[src/rtl/cm_link_rx.sv]
// CM byte-bus receive framer: brings the Xmega byte strobe into CLK_50, captures
// each byte, and turns checksummed command frames into single SRAM requests.
`timescale 1ns/1ps
module cm_link_rx #(
    parameter int unsigned TIMEOUT_CYCLES = 50000,
    parameter logic [7:0]  SYNC_BYTE      = 8'hA5
) (
    input  logic        CLK_50,
    input  logic        RST_n,
    input  logic [7:0]  CM,
    input  logic        CLK_inter,
    output logic [7:0]  raw_byte,
    output logic        raw_valid,
    output logic        cmd_valid,
    input  logic        cmd_ready,
    output logic        cmd_we,
    output logic [15:0] cmd_addr,
    output logic [7:0]  cmd_data,
    output logic        err,
    output logic [1:0]  err_code,
    output logic [2:0]  o_dbg_state
);

    // Request handshake: a request transfers on any cycle where cmd_valid and
    // cmd_ready are both high; once cmd_valid rises, it and cmd_we/cmd_addr/
    // cmd_data hold unchanged until that transfer cycle.

    localparam int unsigned        CNT_W    = $clog2(TIMEOUT_CYCLES + 1);
    localparam logic [CNT_W-1:0]   CNT_LAST = CNT_W'(TIMEOUT_CYCLES - 1);

    localparam logic [1:0] ERR_OVERRUN  = 2'd0;
    localparam logic [1:0] ERR_BAD_CMD  = 2'd1;
    localparam logic [1:0] ERR_CHECKSUM = 2'd2;
    localparam logic [1:0] ERR_TIMEOUT  = 2'd3;

    localparam logic [7:0] CMD_WRITE = 8'h01;
    localparam logic [7:0] CMD_READ  = 8'h02;

    typedef enum logic [2:0] {
        S_IDLE   = 3'd0,
        S_CMD    = 3'd1,
        S_ADDR_H = 3'd2,
        S_ADDR_L = 3'd3,
        S_DATA   = 3'd4,
        S_CSUM   = 3'd5,
        S_HOLD   = 3'd6
    } state_t;

    logic             r_inter_s1;
    logic             r_inter_s2;
    logic             r_inter_s3;
    logic [7:0]       r_cm_s1;
    logic [7:0]       r_cm_s2;
    logic [7:0]       r_raw_byte;
    logic             r_raw_valid;

    state_t           r_state;
    logic             r_we;
    logic [7:0]       r_addr_h;
    logic [7:0]       r_addr_l;
    logic [7:0]       r_data;
    logic [7:0]       r_xor;
    logic [CNT_W-1:0] r_cnt;
    logic             r_cmd_valid;
    logic             r_err;
    logic [1:0]       r_err_code;

    state_t           w_state_nxt;
    logic             w_we_nxt;
    logic [7:0]       w_addr_h_nxt;
    logic [7:0]       w_addr_l_nxt;
    logic [7:0]       w_data_nxt;
    logic [7:0]       w_xor_nxt;
    logic [CNT_W-1:0] w_cnt_nxt;
    logic             w_cmd_valid_nxt;
    logic             w_err_nxt;
    logic [1:0]       w_err_code_nxt;

    logic             w_edge;
    logic [7:0]       w_byte;
    logic             w_in_frame;

    // CM is only sampled on the strobe edge, by which time it has been stable
    // long enough that the two-flop copy aligned with s2 is a clean byte.
    assign w_edge     = r_inter_s2 & ~r_inter_s3;
    assign w_byte     = r_cm_s2;
    assign w_in_frame = r_state inside {S_CMD, S_ADDR_H, S_ADDR_L, S_DATA, S_CSUM};

    always_ff @(posedge CLK_50 or negedge RST_n) begin
        if (!RST_n) begin
            r_inter_s1  <= 1'b0;
            r_inter_s2  <= 1'b0;
            r_inter_s3  <= 1'b0;
            r_cm_s1     <= 8'h00;
            r_cm_s2     <= 8'h00;
            r_raw_byte  <= 8'h00;
            r_raw_valid <= 1'b0;
        end else begin
            r_inter_s1  <= CLK_inter;
            r_inter_s2  <= r_inter_s1;
            r_inter_s3  <= r_inter_s2;
            r_cm_s1     <= CM;
            r_cm_s2     <= r_cm_s1;
            r_raw_valid <= w_edge;
            if (w_edge) begin
                r_raw_byte <= w_byte;
            end
        end
    end

    always_ff @(posedge CLK_50 or negedge RST_n) begin
        if (!RST_n) begin
            r_state     <= S_IDLE;
            r_we        <= 1'b0;
            r_addr_h    <= 8'h00;
            r_addr_l    <= 8'h00;
            r_data      <= 8'h00;
            r_xor       <= 8'h00;
            r_cnt       <= '0;
            r_cmd_valid <= 1'b0;
            r_err       <= 1'b0;
            r_err_code  <= 2'd0;
        end else begin
            r_state     <= w_state_nxt;
            r_we        <= w_we_nxt;
            r_addr_h    <= w_addr_h_nxt;
            r_addr_l    <= w_addr_l_nxt;
            r_data      <= w_data_nxt;
            r_xor       <= w_xor_nxt;
            r_cnt       <= w_cnt_nxt;
            r_cmd_valid <= w_cmd_valid_nxt;
            r_err       <= w_err_nxt;
            r_err_code  <= w_err_code_nxt;
        end
    end

    always_comb begin
        w_state_nxt     = r_state;
        w_we_nxt        = r_we;
        w_addr_h_nxt    = r_addr_h;
        w_addr_l_nxt    = r_addr_l;
        w_data_nxt      = r_data;
        w_xor_nxt       = r_xor;
        w_cnt_nxt       = '0;
        w_cmd_valid_nxt = r_cmd_valid;
        w_err_nxt       = 1'b0;
        w_err_code_nxt  = 2'd0;

        // A byte on the same cycle as expiry wins: the byte path below runs and
        // the counter stays at its cleared default.
        if (w_in_frame && !w_edge) begin
            if (r_cnt == CNT_LAST) begin
                w_err_nxt      = 1'b1;
                w_err_code_nxt = ERR_TIMEOUT;
                w_state_nxt    = S_IDLE;
            end else begin
                w_cnt_nxt = r_cnt + CNT_W'(1);
            end
        end

        case (r_state)
            S_IDLE: begin
                if (w_edge && (w_byte == SYNC_BYTE)) begin
                    w_xor_nxt   = 8'h00;
                    w_data_nxt  = 8'h00;
                    w_state_nxt = S_CMD;
                end
            end
            S_CMD: begin
                if (w_edge) begin
                    if (w_byte == CMD_WRITE || w_byte == CMD_READ) begin
                        w_we_nxt    = (w_byte == CMD_WRITE);
                        w_xor_nxt   = r_xor ^ w_byte;
                        w_state_nxt = S_ADDR_H;
                    end else begin
                        w_err_nxt      = 1'b1;
                        w_err_code_nxt = ERR_BAD_CMD;
                        w_state_nxt    = S_IDLE;
                    end
                end
            end
            S_ADDR_H: begin
                if (w_edge) begin
                    w_addr_h_nxt = w_byte;
                    w_xor_nxt    = r_xor ^ w_byte;
                    w_state_nxt  = S_ADDR_L;
                end
            end
            S_ADDR_L: begin
                if (w_edge) begin
                    w_addr_l_nxt = w_byte;
                    w_xor_nxt    = r_xor ^ w_byte;
                    w_state_nxt  = r_we ? S_DATA : S_CSUM;
                end
            end
            S_DATA: begin
                if (w_edge) begin
                    w_data_nxt  = w_byte;
                    w_xor_nxt   = r_xor ^ w_byte;
                    w_state_nxt = S_CSUM;
                end
            end
            S_CSUM: begin
                if (w_edge) begin
                    if (w_byte == r_xor) begin
                        w_cmd_valid_nxt = 1'b1;
                        w_state_nxt     = S_HOLD;
                    end else begin
                        w_err_nxt      = 1'b1;
                        w_err_code_nxt = ERR_CHECKSUM;
                        w_state_nxt    = S_IDLE;
                    end
                end
            end
            S_HOLD: begin
                if (r_cmd_valid && cmd_ready) begin
                    w_cmd_valid_nxt = 1'b0;
                    w_state_nxt     = S_IDLE;
                end
                // The pending request is never disturbed; an incoming byte is dropped.
                if (w_edge) begin
                    w_err_nxt      = 1'b1;
                    w_err_code_nxt = ERR_OVERRUN;
                end
            end
            default: begin
                w_state_nxt = S_IDLE;
            end
        endcase
    end

    assign raw_byte    = r_raw_byte;
    assign raw_valid   = r_raw_valid;
    assign cmd_valid   = r_cmd_valid;
    assign cmd_we      = r_we;
    assign cmd_addr    = {r_addr_h, r_addr_l};
    assign cmd_data    = r_data;
    assign err         = r_err;
    assign err_code    = r_err_code;
    assign o_dbg_state = r_state;

endmodule

[config.mk]
export PLATFORM = ihp-sg13g2
export DESIGN_NAME = cm_link_rx
export DESIGN_NICKNAME = d
export VERILOG_FILES = /design/src/rtl/cm_link_rx.sv
export SDC_FILE = /design/constraint.sdc
export NUM_CORES = 1
export LEC_CHECK = 0
export BUFFER_PORTS_ARGS = -buffer_cell sg13g2_buf_1
export CAP_MARGIN = 20
export CELL_PAD_IN_SITES_DETAIL_PLACEMENT = 1
export CELL_PAD_IN_SITES_GLOBAL_PLACEMENT = 1
export CORE_ASPECT_RATIO = 1.75
export CORE_MARGIN = 17
export CORE_UTILIZATION = 40
export CTS_CLUSTER_DIAMETER = 120
export CTS_CLUSTER_SIZE = 6
export DETAILED_ROUTE_END_ITERATION = 7
export GPL_TIMING_DRIVEN = 0
export PLACE_DENSITY_LB_ADDON = 0.1
export SETUP_SLACK_MARGIN = 0.2
export SYNTH_ARGS = -nofsm -noshare
export SYNTH_HDL_FRONTEND = slang
export SYNTH_SLANG_ARGS = --single-unit
[constraint.sdc]
create_clock -name CLK_50 -period 2.03 [get_ports CLK_50]
set_input_delay 0 -clock CLK_50 [delete_from_list [all_inputs] [get_ports CLK_50]]
set_output_delay 0 -clock CLK_50 [all_outputs]
set_load 0.02 [all_outputs]
==> metrics.txt, run 1 <==
critical path, cell by cell=buf_2 > buf_1 > nand2b_1 > nor2_1 > nand2_1 > buf_2 > buf_1 > o21ai_1; critical path endpoint category=flip-flop; Power Density=507 mW/mm^2; total chip power=4120 uW; Netlist cell types=31; failing checks=fanout limit; area grow syn2layout=23.6%; max cap viols=0; initial antenna violation count=0; post-DP HPWL=9880 um; origin of the worst setup path=o_dbg_state[1]; Worst-Margin Slew=553 ps; post-route ant nets=0; Clock Tree Root=buf_8; total global-route track usage=7.13%; die height=204 um; multi-input logic area=0.00222 mm^2; final setup margin=409 ps; max-fanout violation count=1; worst r2r src=o_dbg_state[1]; DR DRC count=0; #FFs+latches synth=84; Core Region=0.0160 mm^2; Final Hold Viols=0; die area=0.0266 mm^2; tapcell count=0; CP Max Fanout=8; GRT Residual Overflow=0; slowest CP cell=nand2_1; Setup TNS=0 ps; minimum clock period=1620 ps; wire per inst=28.6 um; Max Buffers Root-to-Sink=2; status=finished with violations; cell count after synthesis=332; Critical Path RT=2190 ps; wirelength, routed=12900 um; FP Rows=44; clock transition at the registers of the reported paths=30 ps; reg-to-reg slack, setup=410 ps; yosys warns=1; DRT Pass-1 Iters=4; routed vias=2727; worst reg2reg path depth=8; Vias/cell=6.06; Critical Path AT=1780 ps; worst vdd ir=3.08 mV; post-synthesis sequential area ratio=62.6%; die width=131 um; syn_nets=344; design area=0.00812 mm^2; global-route wire length before repair=20300 um; Avg Cell Area, Syn=19.8 um^2; vias in the first global route=2899; H-tree Lvls=4; Slew Viols, Final=0; RSZ-0062 raised after global routing=false; initial detailed-routing violation count=149; Placement Setup Slack=415 ps; storage element area=0.00412 mm^2; ant diodes=0; Clock Skew=8.25 ps; fmax=617 MHz; Tcrit/Tclk final=79.8%; Placed Area=0.00714 mm^2; fill cell count=1029; Worst R2R End=r_addr_l[5]; Hold Path Class=primary input to flip-flop; CP max stage delay=270 ps; CTS tree=built; WHS Path Cells=2; RD Place Congestion=0.487; CTS buffer count=17; CTS Sinks=84; Static Leakage=0.510 uW; # IOs=53; Synth Cell Area=0.00657 mm^2; Post-CTS Resized=0; worst hold slack=155 ps; hold path startpoint=CM[3]; Min-Delay Endpoint=r_cm_s1[3]; worst setup path category=flip-flop to flip-flop; clock latency on the worst-skew pair=300 ps; starting density of the core=40.9%; Final nets=452; Slew Limit Headroom=77.9%; endpoints failing setup=0; I/O Buffers=52; Worst Setup Start Kind=flip-flop; largest net degree at the start of global routing=17; layout cell share with drive strength beyond 1=6.89%
[registers in the layout (all words and copies together) (netlist names)]
name,cells
cmd_data,8
cmd_valid,1
cmd_we,1
err,1
err_code,2
o_dbg_state,3
r_addr_h,8
r_addr_l,8
r_cm_s1,8
r_cm_s2,8
r_cnt,16
r_inter_s1,1
r_inter_s2,1
r_inter_s3,1
r_xor,8
raw_byte,8
raw_valid,1
[worst max-delay path: cells and delay by family (launching register included)]
kind                   cells  cell delay [ps]
DFF                        1              180
buffers and inverters      4              610
and+or+nand+nor            3              570
AOI/OAI and AO/OA          1              120
[cell type report]
type / instances / share of cell area, %
Sequential cell: 84 / 50.7
Inverter: 14 / 0.961
Timing Repair Buffer: 89 / 9.07
Clock buffer: 17 / 9.23
Clock inverter: 12 / 0.804
Multi-Input combinational cell: 220 / 27.3
Buffer: 14 / 1.92
[logic make-up after synthesis]
group | share of synthesized area [%]
XOR/XNOR | 5.30
multiplexers | 2.21
AND/OR/NAND/NOR | 18.7
AO/OA/AOI/OAI | 7.62
flip-flops | 62.6
buffers and inverters | 3.56
[how the worst max path moves through the flow]
stage                             end  slack, ps  cells after the start
after floorplan           r_addr_h[3]        900                      3
after global placement      raw_valid       -220                      1
after detailed placement  r_addr_l[5]        410                      8
after CTS                 r_addr_l[5]        400                      8
after global routing         r_cnt[7]        260                      9
final                     r_addr_l[5]        410                      8
[repair_timing]
| action | in CTS | in global routing |
|---|---|---|
| setup buffers | 0 | 0 |
| hold endpoints to repair | 12 | 0 |
| hold buffers | 10 | 0 |
[power breakdown]
part / total, uW / internal, uW / switching [uW]
sequential: 2280 / 2260 / 17.3
combinational: 113 / 41.7 / 71.7
clock: 1730 / 1200 / 530
total: 4120 / 3500 / 619
[per-layer routing]
layer	up-vias	global-route usage, %	wire (um)
Metal5	-	0	0
Metal1	1434	-	-
Metal3	45	9.04	4670
Metal4	0	0.334	331
Metal2	1248	20.7	7870
[cell usage after synthesis]
| cell | n | area (um^2) |
|---|---|---|
| dfrbpq_1 | 84 | 4120 |
| nand2_1 | 49 | 356 |
| o21ai_1 | 29 | 263 |
| nor2_1 | 23 | 167 |
| nand3_1 | 19 | 172 |
| xnor2_1 | 14 | 203 |
| inv_1 | 13 | 70.8 |
| nor3_1 | 13 | 118 |
| a21o_1 | 11 | 140 |
| nand4_1 | 10 | 109 |
| xor2_1 | 10 | 145 |
| mux2_1 | 8 | 145 |
| a21oi_1 | 6 | 54.4 |
| buf_1 | 6 | 43.5 |
| and4_1 | 4 | 58.1 |
| buf_2 | 4 | 36.3 |
| a221oi_1 | 3 | 43.5 |
| and2_1 | 3 | 27.2 |
| nor2b_1 | 3 | 27.2 |
| or2_1 | 3 | 27.2 |
| and3_1 | 2 | 25.4 |
| buf_4 | 2 | 29.0 |
| buf_8 | 2 | 47.2 |
| nand2b_1 | 2 | 18.1 |
| nor4_1 | 2 | 21.8 |
| nor4_2 | 2 | 43.5 |
| inv_2 | 1 | 7.26 |
| nand2b_2 | 1 | 14.5 |
| nand3b_1 | 1 | 12.7 |
| nor2b_2 | 1 | 12.7 |
| nor3_2 | 1 | 16.3 |
[cells in the final DEF (no fill, tap or decap), drive strengths merged]
| cell type | n |
|---|---|
| a21o | 11 |
| a21oi | 6 |
| a221oi | 3 |
| and2 | 3 |
| and3 | 2 |
| and4 | 4 |
| buf | 110 |
| dfrbpq | 84 |
| dlygate4sd3 | 10 |
| inv | 26 |
| mux2 | 8 |
| nand2 | 49 |
| nand2b | 3 |
| nand3 | 19 |
| nand3b | 1 |
| nand4 | 10 |
| nor2 | 23 |
| nor2b | 4 |
| nor3 | 14 |
| nor4 | 4 |
| o21ai | 29 |
| or2 | 3 |
| xnor2 | 14 |
| xor2 | 10 |
[through the flow]
step / cells / util [%]
4_1_cts: 450 / 50.6
5_1_grt: 450 / 50.6
2_1_floorplan: 332 / -
3_5_place_dp: 411 / 44.5
3_3_place_gp: 384 / 43.3
6_report: 450 / 50.6
No activity file was read; power rests on OpenSTA's default activity.
==> run 2, diff against run 1 <==
Settings changed: ABC_AREA set to 1.
Clock period 2.03 ns to 1.7 ns, I/O delays scaled along.
==> metrics.txt, run 2 <==
status=finished with violations (unchanged); failing checks=fanout limit (unchanged); CP Max Fanout=8 (unchanged); die width=129 um (was 131 um); routed vias=2796 (was 2727); fin cells=489 (was 450); die area=0.0260 mm^2 (was 0.0266 mm^2); Tcrit/Tclk final=85.1% (was 79.8%); Yosys top cell area share=64.7% (was 62.6%); Setup TNS=0 ps (unchanged); Critical Path RT=1860 ps (was 2190 ps); endpoints failing setup=0 (unchanged); Final nets=491 (was 452); worst setup path category=flip-flop to flip-flop (unchanged); P_int=4170 uW (was 3500 uW); CTS Sinks=84 (unchanged); Hold Path Class=primary input to flip-flop (unchanged); top cells by count, synth=dfrbpq_1 (84), inv_1 (59), o21ai_1 (43) (was dfrbpq_1 (84), nand2_1 (49), o21ai_1 (29)); Netlist cell types=21 (was 31); CTS buffer count=17 (unchanged); CTS tree=built (unchanged); FP Rows=43 (was 44); synth top area cells=dfrbpq_1 (65%), o21ai_1 (6.1%), inv_1 (5.0%) (was dfrbpq_1 (63%), nand2_1 (5.4%), o21ai_1 (4.0%)); minimum clock period=1450 ps (was 1620 ps); commonest non-fill, non-tap cell in the layout=buf_1 (unchanged); DRT Pass-1 Iters=4 (unchanged); total chip power=4890 uW (was 4120 uW); largest net degree at the start of global routing=17 (unchanged); Sw Pwr=722 uW (was 619 uW); Critical Path AT=1610 ps (was 1780 ps); tapcell count=0 (unchanged); total global-route track usage=7.10% (was 7.13%); area grow syn2layout=27.9% (was 23.6%); layout cell share with drive strength beyond 1=10.6% (was 6.89%); initial detailed-routing violation count=99 (was 149); wirelength, routed=12600 um (was 12900 um); Power Density=601 mW/mm^2 (was 507 mW/mm^2); initial antenna violation count=0 (unchanged); final setup margin=254 ps (was 409 ps); ant diodes=0 (unchanged); RD Place Congestion=0.476 (was 0.487); Placement Setup Slack=-29.7 ps (was 415 ps); worst vdd ir=5.77 mV (was 3.08 mV); Avg Cell Area, Syn=17.9 um^2 (was 19.8 um^2); post-synthesis sequential area ratio=64.7% (was 62.6%); max-fanout violation count=1 (unchanged); die height=201 um (was 204 um); wire per inst=25.8 um (was 28.6 um); syn_nets=368 (was 344); Slew Limit Headroom=87.6% (was 77.9%); post-DP HPWL=9570 um (was 9880 um); fill cell count=1012 (was 1029); starting density of the core=41.4% (was 40.9%); switching share of power=14.8% (was 15.0%); cell count after synthesis=356 (was 332); I/O Buffers=52 (unchanged); Slew Viols, Final=0 (unchanged); fmax=691 MHz (was 617 MHz); Clock Tree Root=buf_8 (unchanged); H-tree Lvls=4 (unchanged); # IOs=53 (unchanged); Core Region=0.0154 mm^2 (was 0.0160 mm^2); Post-synth top flop=dfrbpq_1 (unchanged); Max Buffers Root-to-Sink=2 (unchanged); vias in the first global route=2888 (was 2899); total placed cells including tap cells=430 (was 411); Vias/cell=5.72 (was 6.06); yosys warns=1 (unchanged); global-route wire length before repair=19700 um (was 20300 um); clock transition at the registers of the reported paths=30 ps (about the same); Top reg by flops=r_cnt (unchanged); dominant cell type by area after synthesis=dfrbpq_1 (unchanged); GRT Residual Overflow=0 (unchanged); clock latency on the worst-skew pair=290 ps (was 300 ps); post-route ant nets=0 (unchanged); DR DRC count=0 (unchanged); cell with the most instances after synthesis=dfrbpq_1 (unchanged); Final Hold Viols=0 (unchanged); critical path endpoint category=flip-flop (unchanged); Worst Setup Start Kind=flip-flop (unchanged); Clock Skew=6.66 ps (was 8.25 ps); Worst-Margin Slew=311 ps (was 553 ps); part of the power in registers=55.5% (was 55.3%); Logic pwr share=2.5% (was 2.8%); Synth Cell Area=0.00636 mm^2 (was 0.00657 mm^2); Clock power frac=41.9% (about the same); max cap viols=0 (unchanged); number of flip-flops in the largest register=16 (unchanged); most frequent cells in the layout=buf_1 (92), dfrbpq_1 (82), inv_1 (67), o21ai_1 (43), nand2_1 (33) (was buf_1 (85), dfrbpq_1 (84), nand2_1 (49), o21ai_1 (29), inv_1 (25)); #FFs+latches synth=84 (unchanged); Static Leakage=0.458 uW (was 0.510 uW); RSZ-0062 raised after global routing=true (was false)
run 2: cell types whose count changed in the layout (fill, tap and decap cells not counted), sizes merged, moves of 5 or more:
| cell | previous run | this run |
|---|---|---|
| inv | 26 | 71 |
| o21ai | 29 | 43 |
| nor2 | 23 | 34 |
| nor3 | 14 | 25 |
| a21o | 11 | 1 |
| buf | 110 | 120 |
| nand2 | 49 | 39 |
| xor2 | 10 | 0 |
| mux2 | 8 | 0 |
| nand3b | 1 | 6 |
| xnor2 | 14 | 9 |
run 2: worst max-delay path, cell delays in order, from the launching register on:
cell and delay, ps:
dfrbpq_1 260, inv_1 150, nor3_1 280, nand2_1 130, nand2_2 110, buf_2 110, buf_2 130, nand3_1 90
o21ai_1 50
run 2: stage by stage:
| step | instance area, um^2 | util, % | hold WS (ps) |
|---|---|---|---|
| after floorplan | 6360 | - | 32.2 |
| after global placement | 6740 | 43.8 | 83.5 |
| after detailed placement | 6900 | 44.9 | 84.7 |
| after CTS | 7940 | 51.6 | 34.0 |
| after global routing | 8140 | 52.9 | 49.1 |
| final | 8140 | 52.9 | 59.1 |
run 2: final timing paths:
| kind | cells after the start | slack (ps) | endpoint | start |
|---|---|---|---|---|
| worst min-delay path | 4 | 60 | cmd_valid | cmd_ready |
| min in group asynchronous | 2 | 80 | r_xor[3] | RST_n |
| worst max register to register | 8 | 250 | cmd_data[7] | o_dbg_state[2] |
| max in group asynchronous | 4 | 950 | o_dbg_state[2] | RST_n |
| worst max-delay path | 8 | 250 | cmd_data[7] | o_dbg_state[2] |
| worst min register to register | 0 | 190 | r_cm_s2[5] | r_cm_s1[5] |
run 2: repair_timing:
action,CTS,global route
hold buffers,9,0
gates resized for setup,9,20
endpoints found under the setup margin,33,43
pin swaps,4,10
setup buffers,6,15
endpoints found under the hold margin,9,0
run 2: per-layer routing:
| metal | up-vias | wire, um | global-route usage, % |
|---|---|---|---|
| Metal1 | 1490 | - | - |
| Metal2 | 1257 | 7740 | 20.4 |
| Metal3 | 49 | 4490 | 8.87 |
| Metal4 | 0 | 397 | 0.409 |
| Metal5 | - | 0 | 0 |
run 2: cells by family after synthesis:
kind of cell / Yosys count / share of synthesized area, %
simple gates: 141 / 19.3
compound gates: 55 / 7.96
flops: 84 / 64.7
xor+xnor: 9 / 2.05
buf+inv: 67 / 5.99
run 2: layout make-up:
class | instances | area (um^2) | share of cell area [%]
Clock buffer | 17 | 749 | 9.21
Buffer | 8 | 68.9 | 0.847
Sequential cell | 84 | 4120 | 50.6
Timing Repair Buffer | 104 | 876 | 10.8
Inverter | 59 | 328 | 4.04
Clock inverter | 12 | 65.3 | 0.803
Multi-Input combinational cell | 205 | 1930 | 23.7
run 2: power by group through the flow:
stage	Combinational, uW	Sequential, uW	Clock (uW)
3_3_place_gp	99.3	2750	0
2_1_floorplan	31.1	2750	0
4_1_cts	126	2720	2090
3_5_place_dp	112	2740	0
5_1_grt	139	2720	2170
6_report	125	2720	2050
==> run 3, diff against run 2 <==
Settings changed: ABC_AREA 1 to unset.
==> metrics.txt, run 3 (synthesized netlist as in run 1, its figures left out) <==
largest net degree at the start of global routing=17 (unchanged); CTS tree=built (unchanged); WHS Path Cells=2 (was 4); CTS Sinks=84 (unchanged); clock transition at the registers of the reported paths=30 ps (about the same); Slew Viols, Final=0 (unchanged); critical path endpoint category=flip-flop (unchanged); most frequent cells in the layout=dfrbpq_1 (84), buf_1 (80), nand2_1 (48), o21ai_1 (29), inv_1 (25) (was buf_1 (92), dfrbpq_1 (82), inv_1 (67), o21ai_1 (43), nand2_1 (33)); initial detailed-routing violation count=170 (was 99); Critical Path AT=1560 ps (was 1610 ps); Metal4 Wirelength=461 um (was 397 um); max-fanout violation count=1 (unchanged); DRT Pass-1 Iters=4 (unchanged); worst setup path category=flip-flop to flip-flop (unchanged); clock latency on the worst-skew pair=300 ps (was 290 ps); Final nets=455 (was 491); Top Layer Used=Metal4 (unchanged); fin cells=453 (was 489); tapcell count=0 (unchanged); FP Rows=44 (was 43); Critical Path RT=1880 ps (was 1860 ps); Final Hold Viols=0 (unchanged); # IOs=53 (unchanged); Top reg by flops=r_cnt (unchanged); worst r2r src=o_dbg_state[2] (unchanged); vias in the first global route=2910 (was 2888); max cap viols=0 (unchanged); hold path startpoint=CM[3] (was cmd_ready); Power Density=601 mW/mm^2 (about the same); H-tree Lvls=4 (unchanged); storage element area=0.00412 mm^2 (about the same); wire per inst=28.8 um (was 25.8 um); multi-input logic area=0.00223 mm^2 (was 0.00193 mm^2); Hold Path Class=primary input to flip-flop (unchanged); number of flip-flops in the largest register=16 (unchanged); wirelength, routed=13100 um (was 12600 um); total global-route track usage=7.18% (was 7.10%); initial antenna violation count=0 (unchanged); design area=0.00819 mm^2 (was 0.00814 mm^2); CP Max Fanout=8 (unchanged); Clock Tree Root=buf_8 (unchanged); DR DRC count=0 (unchanged); starting density of the core=40.9% (was 41.4%); routed vias=2724 (was 2796); I/O Buffers=52 (unchanged); final setup margin=316 ps (was 254 ps); worst reg2reg path depth=9 (was 8); commonest non-fill, non-tap cell in the layout=dfrbpq_1 (was buf_1); Slew Limit Headroom=87.4% (was 87.6%); Worst-Margin Slew=316 ps (was 311 ps); Core Region=0.0160 mm^2 (was 0.0154 mm^2); die height=204 um (was 201 um); minimum clock period=1380 ps (was 1450 ps); die width=131 um (was 129 um); Worst R2R End=r_xor[7] (was cmd_data[7]); Max Buffers Root-to-Sink=2 (unchanged); DR WL Metal3=4680 um (was 4490 um); Placed Area=0.00714 mm^2 (was 0.00690 mm^2); worst vdd ir=4.05 mV (was 5.77 mV); Placement Setup Slack=84.7 ps (was -29.7 ps); fmax=723 MHz (was 691 MHz); RD Place Congestion=0.487 (was 0.476); layout cell share with drive strength beyond 1=9.05% (was 10.6%); status=finished with violations (unchanged); post-route ant nets=0 (unchanged); CTS buffer count=17 (unchanged); fill cell count=1024 (was 1012); failing checks=fanout limit (unchanged); RSZ-0062 raised after global routing=false (was true); Static Leakage=0.507 uW (was 0.458 uW); reg-to-reg slack, setup=320 ps (was 250 ps); Vias/cell=6.01 (was 5.72); Min-Delay Endpoint=r_cm_s1[3] (was cmd_valid); post-DP HPWL=9880 um (was 9570 um); die area=0.0266 mm^2 (was 0.0260 mm^2); area grow syn2layout=24.6% (was 27.9%); total placed cells including tap cells=411 (was 430); endpoints failing setup=0 (unchanged); Metal2 wire length=7910 um (was 7740 um); Worst Setup Start Kind=flip-flop (unchanged); Clock Skew=8.27 ps (was 6.66 ps); ant diodes=0 (unchanged); GRT Residual Overflow=0 (unchanged); Tcrit/Tclk final=81.4% (was 85.1%); global-route wire length before repair=20400 um (was 19700 um)
==> run 3: critical path: stages (launching register included) <==
cell and delay [ps]:
dfrbpq_1 200, buf_4 110, buf_2 130, nor3_2 60, buf_2 100, buf_2 140, a221oi_1 150, buf_2 170
o21ai_1 70, a21o_1 130
==> run 3: per-stage QoR <==
stage / power [uW] / TNS, ps / util [%] / hold slack [ps]
global route: 5050 / 0 / 51.0 / 130
CTS: 4960 / 0 / 50.7 / 131
detailed placement: 2870 / 0 / 44.5 / 84.4
global placement: 2870 / -43920 / 43.3 / 84.0
floorplan: 2790 / 0 / - / 32.2
finish: 4920 / 0 / 51.0 / 156
==> run 3: worst max-delay path by stage <==
stage | start | endpoint | slack [ps]
3_3_place_gp | RST_n | raw_valid | -550
3_5_place_dp | o_dbg_state[1] | r_addr_l[5] | 80
4_1_cts | r_inter_s3 | r_addr_h[6] | 210
2_1_floorplan | o_dbg_state[0] | r_addr_h[3] | 570
5_1_grt | o_dbg_state[2] | r_xor[7] | 210
6_report | o_dbg_state[2] | r_xor[7] | 320
==> run 3: routing by layer <==
layer | GRT usage [%] | up-vias
Metal5 | 0 | -
Metal4 | 0.422 | 0
Metal3 | 9.04 | 52
Metal2 | 20.9 | 1237
Metal1 | - | 1435
==> run 3: final cells by class <==
type	count	share of cell area, %
clock buffer	17	9.15
inverter	14	0.953
clock inverter	12	0.798
buffer	14	1.91
multi-input combinational	220	27.3
sequential	84	50.3
timing repair buffer	92	9.68
==> run 3: what timing repair did <==
item / CTS / global route
hold buffers: 10 / 0
resized for setup: 3 / 7
setup buffers: 1 / 2
pin swaps: 0 / 2
hold endpoints to repair: 12 / 0
setup endpoints to repair: 23 / 44
==> run 3: power breakdown <==
group | switching [uW] | internal [uW]
clock | 634 | 1430
sequential | 20.7 | 2700
combinational | 86.1 | 49.8
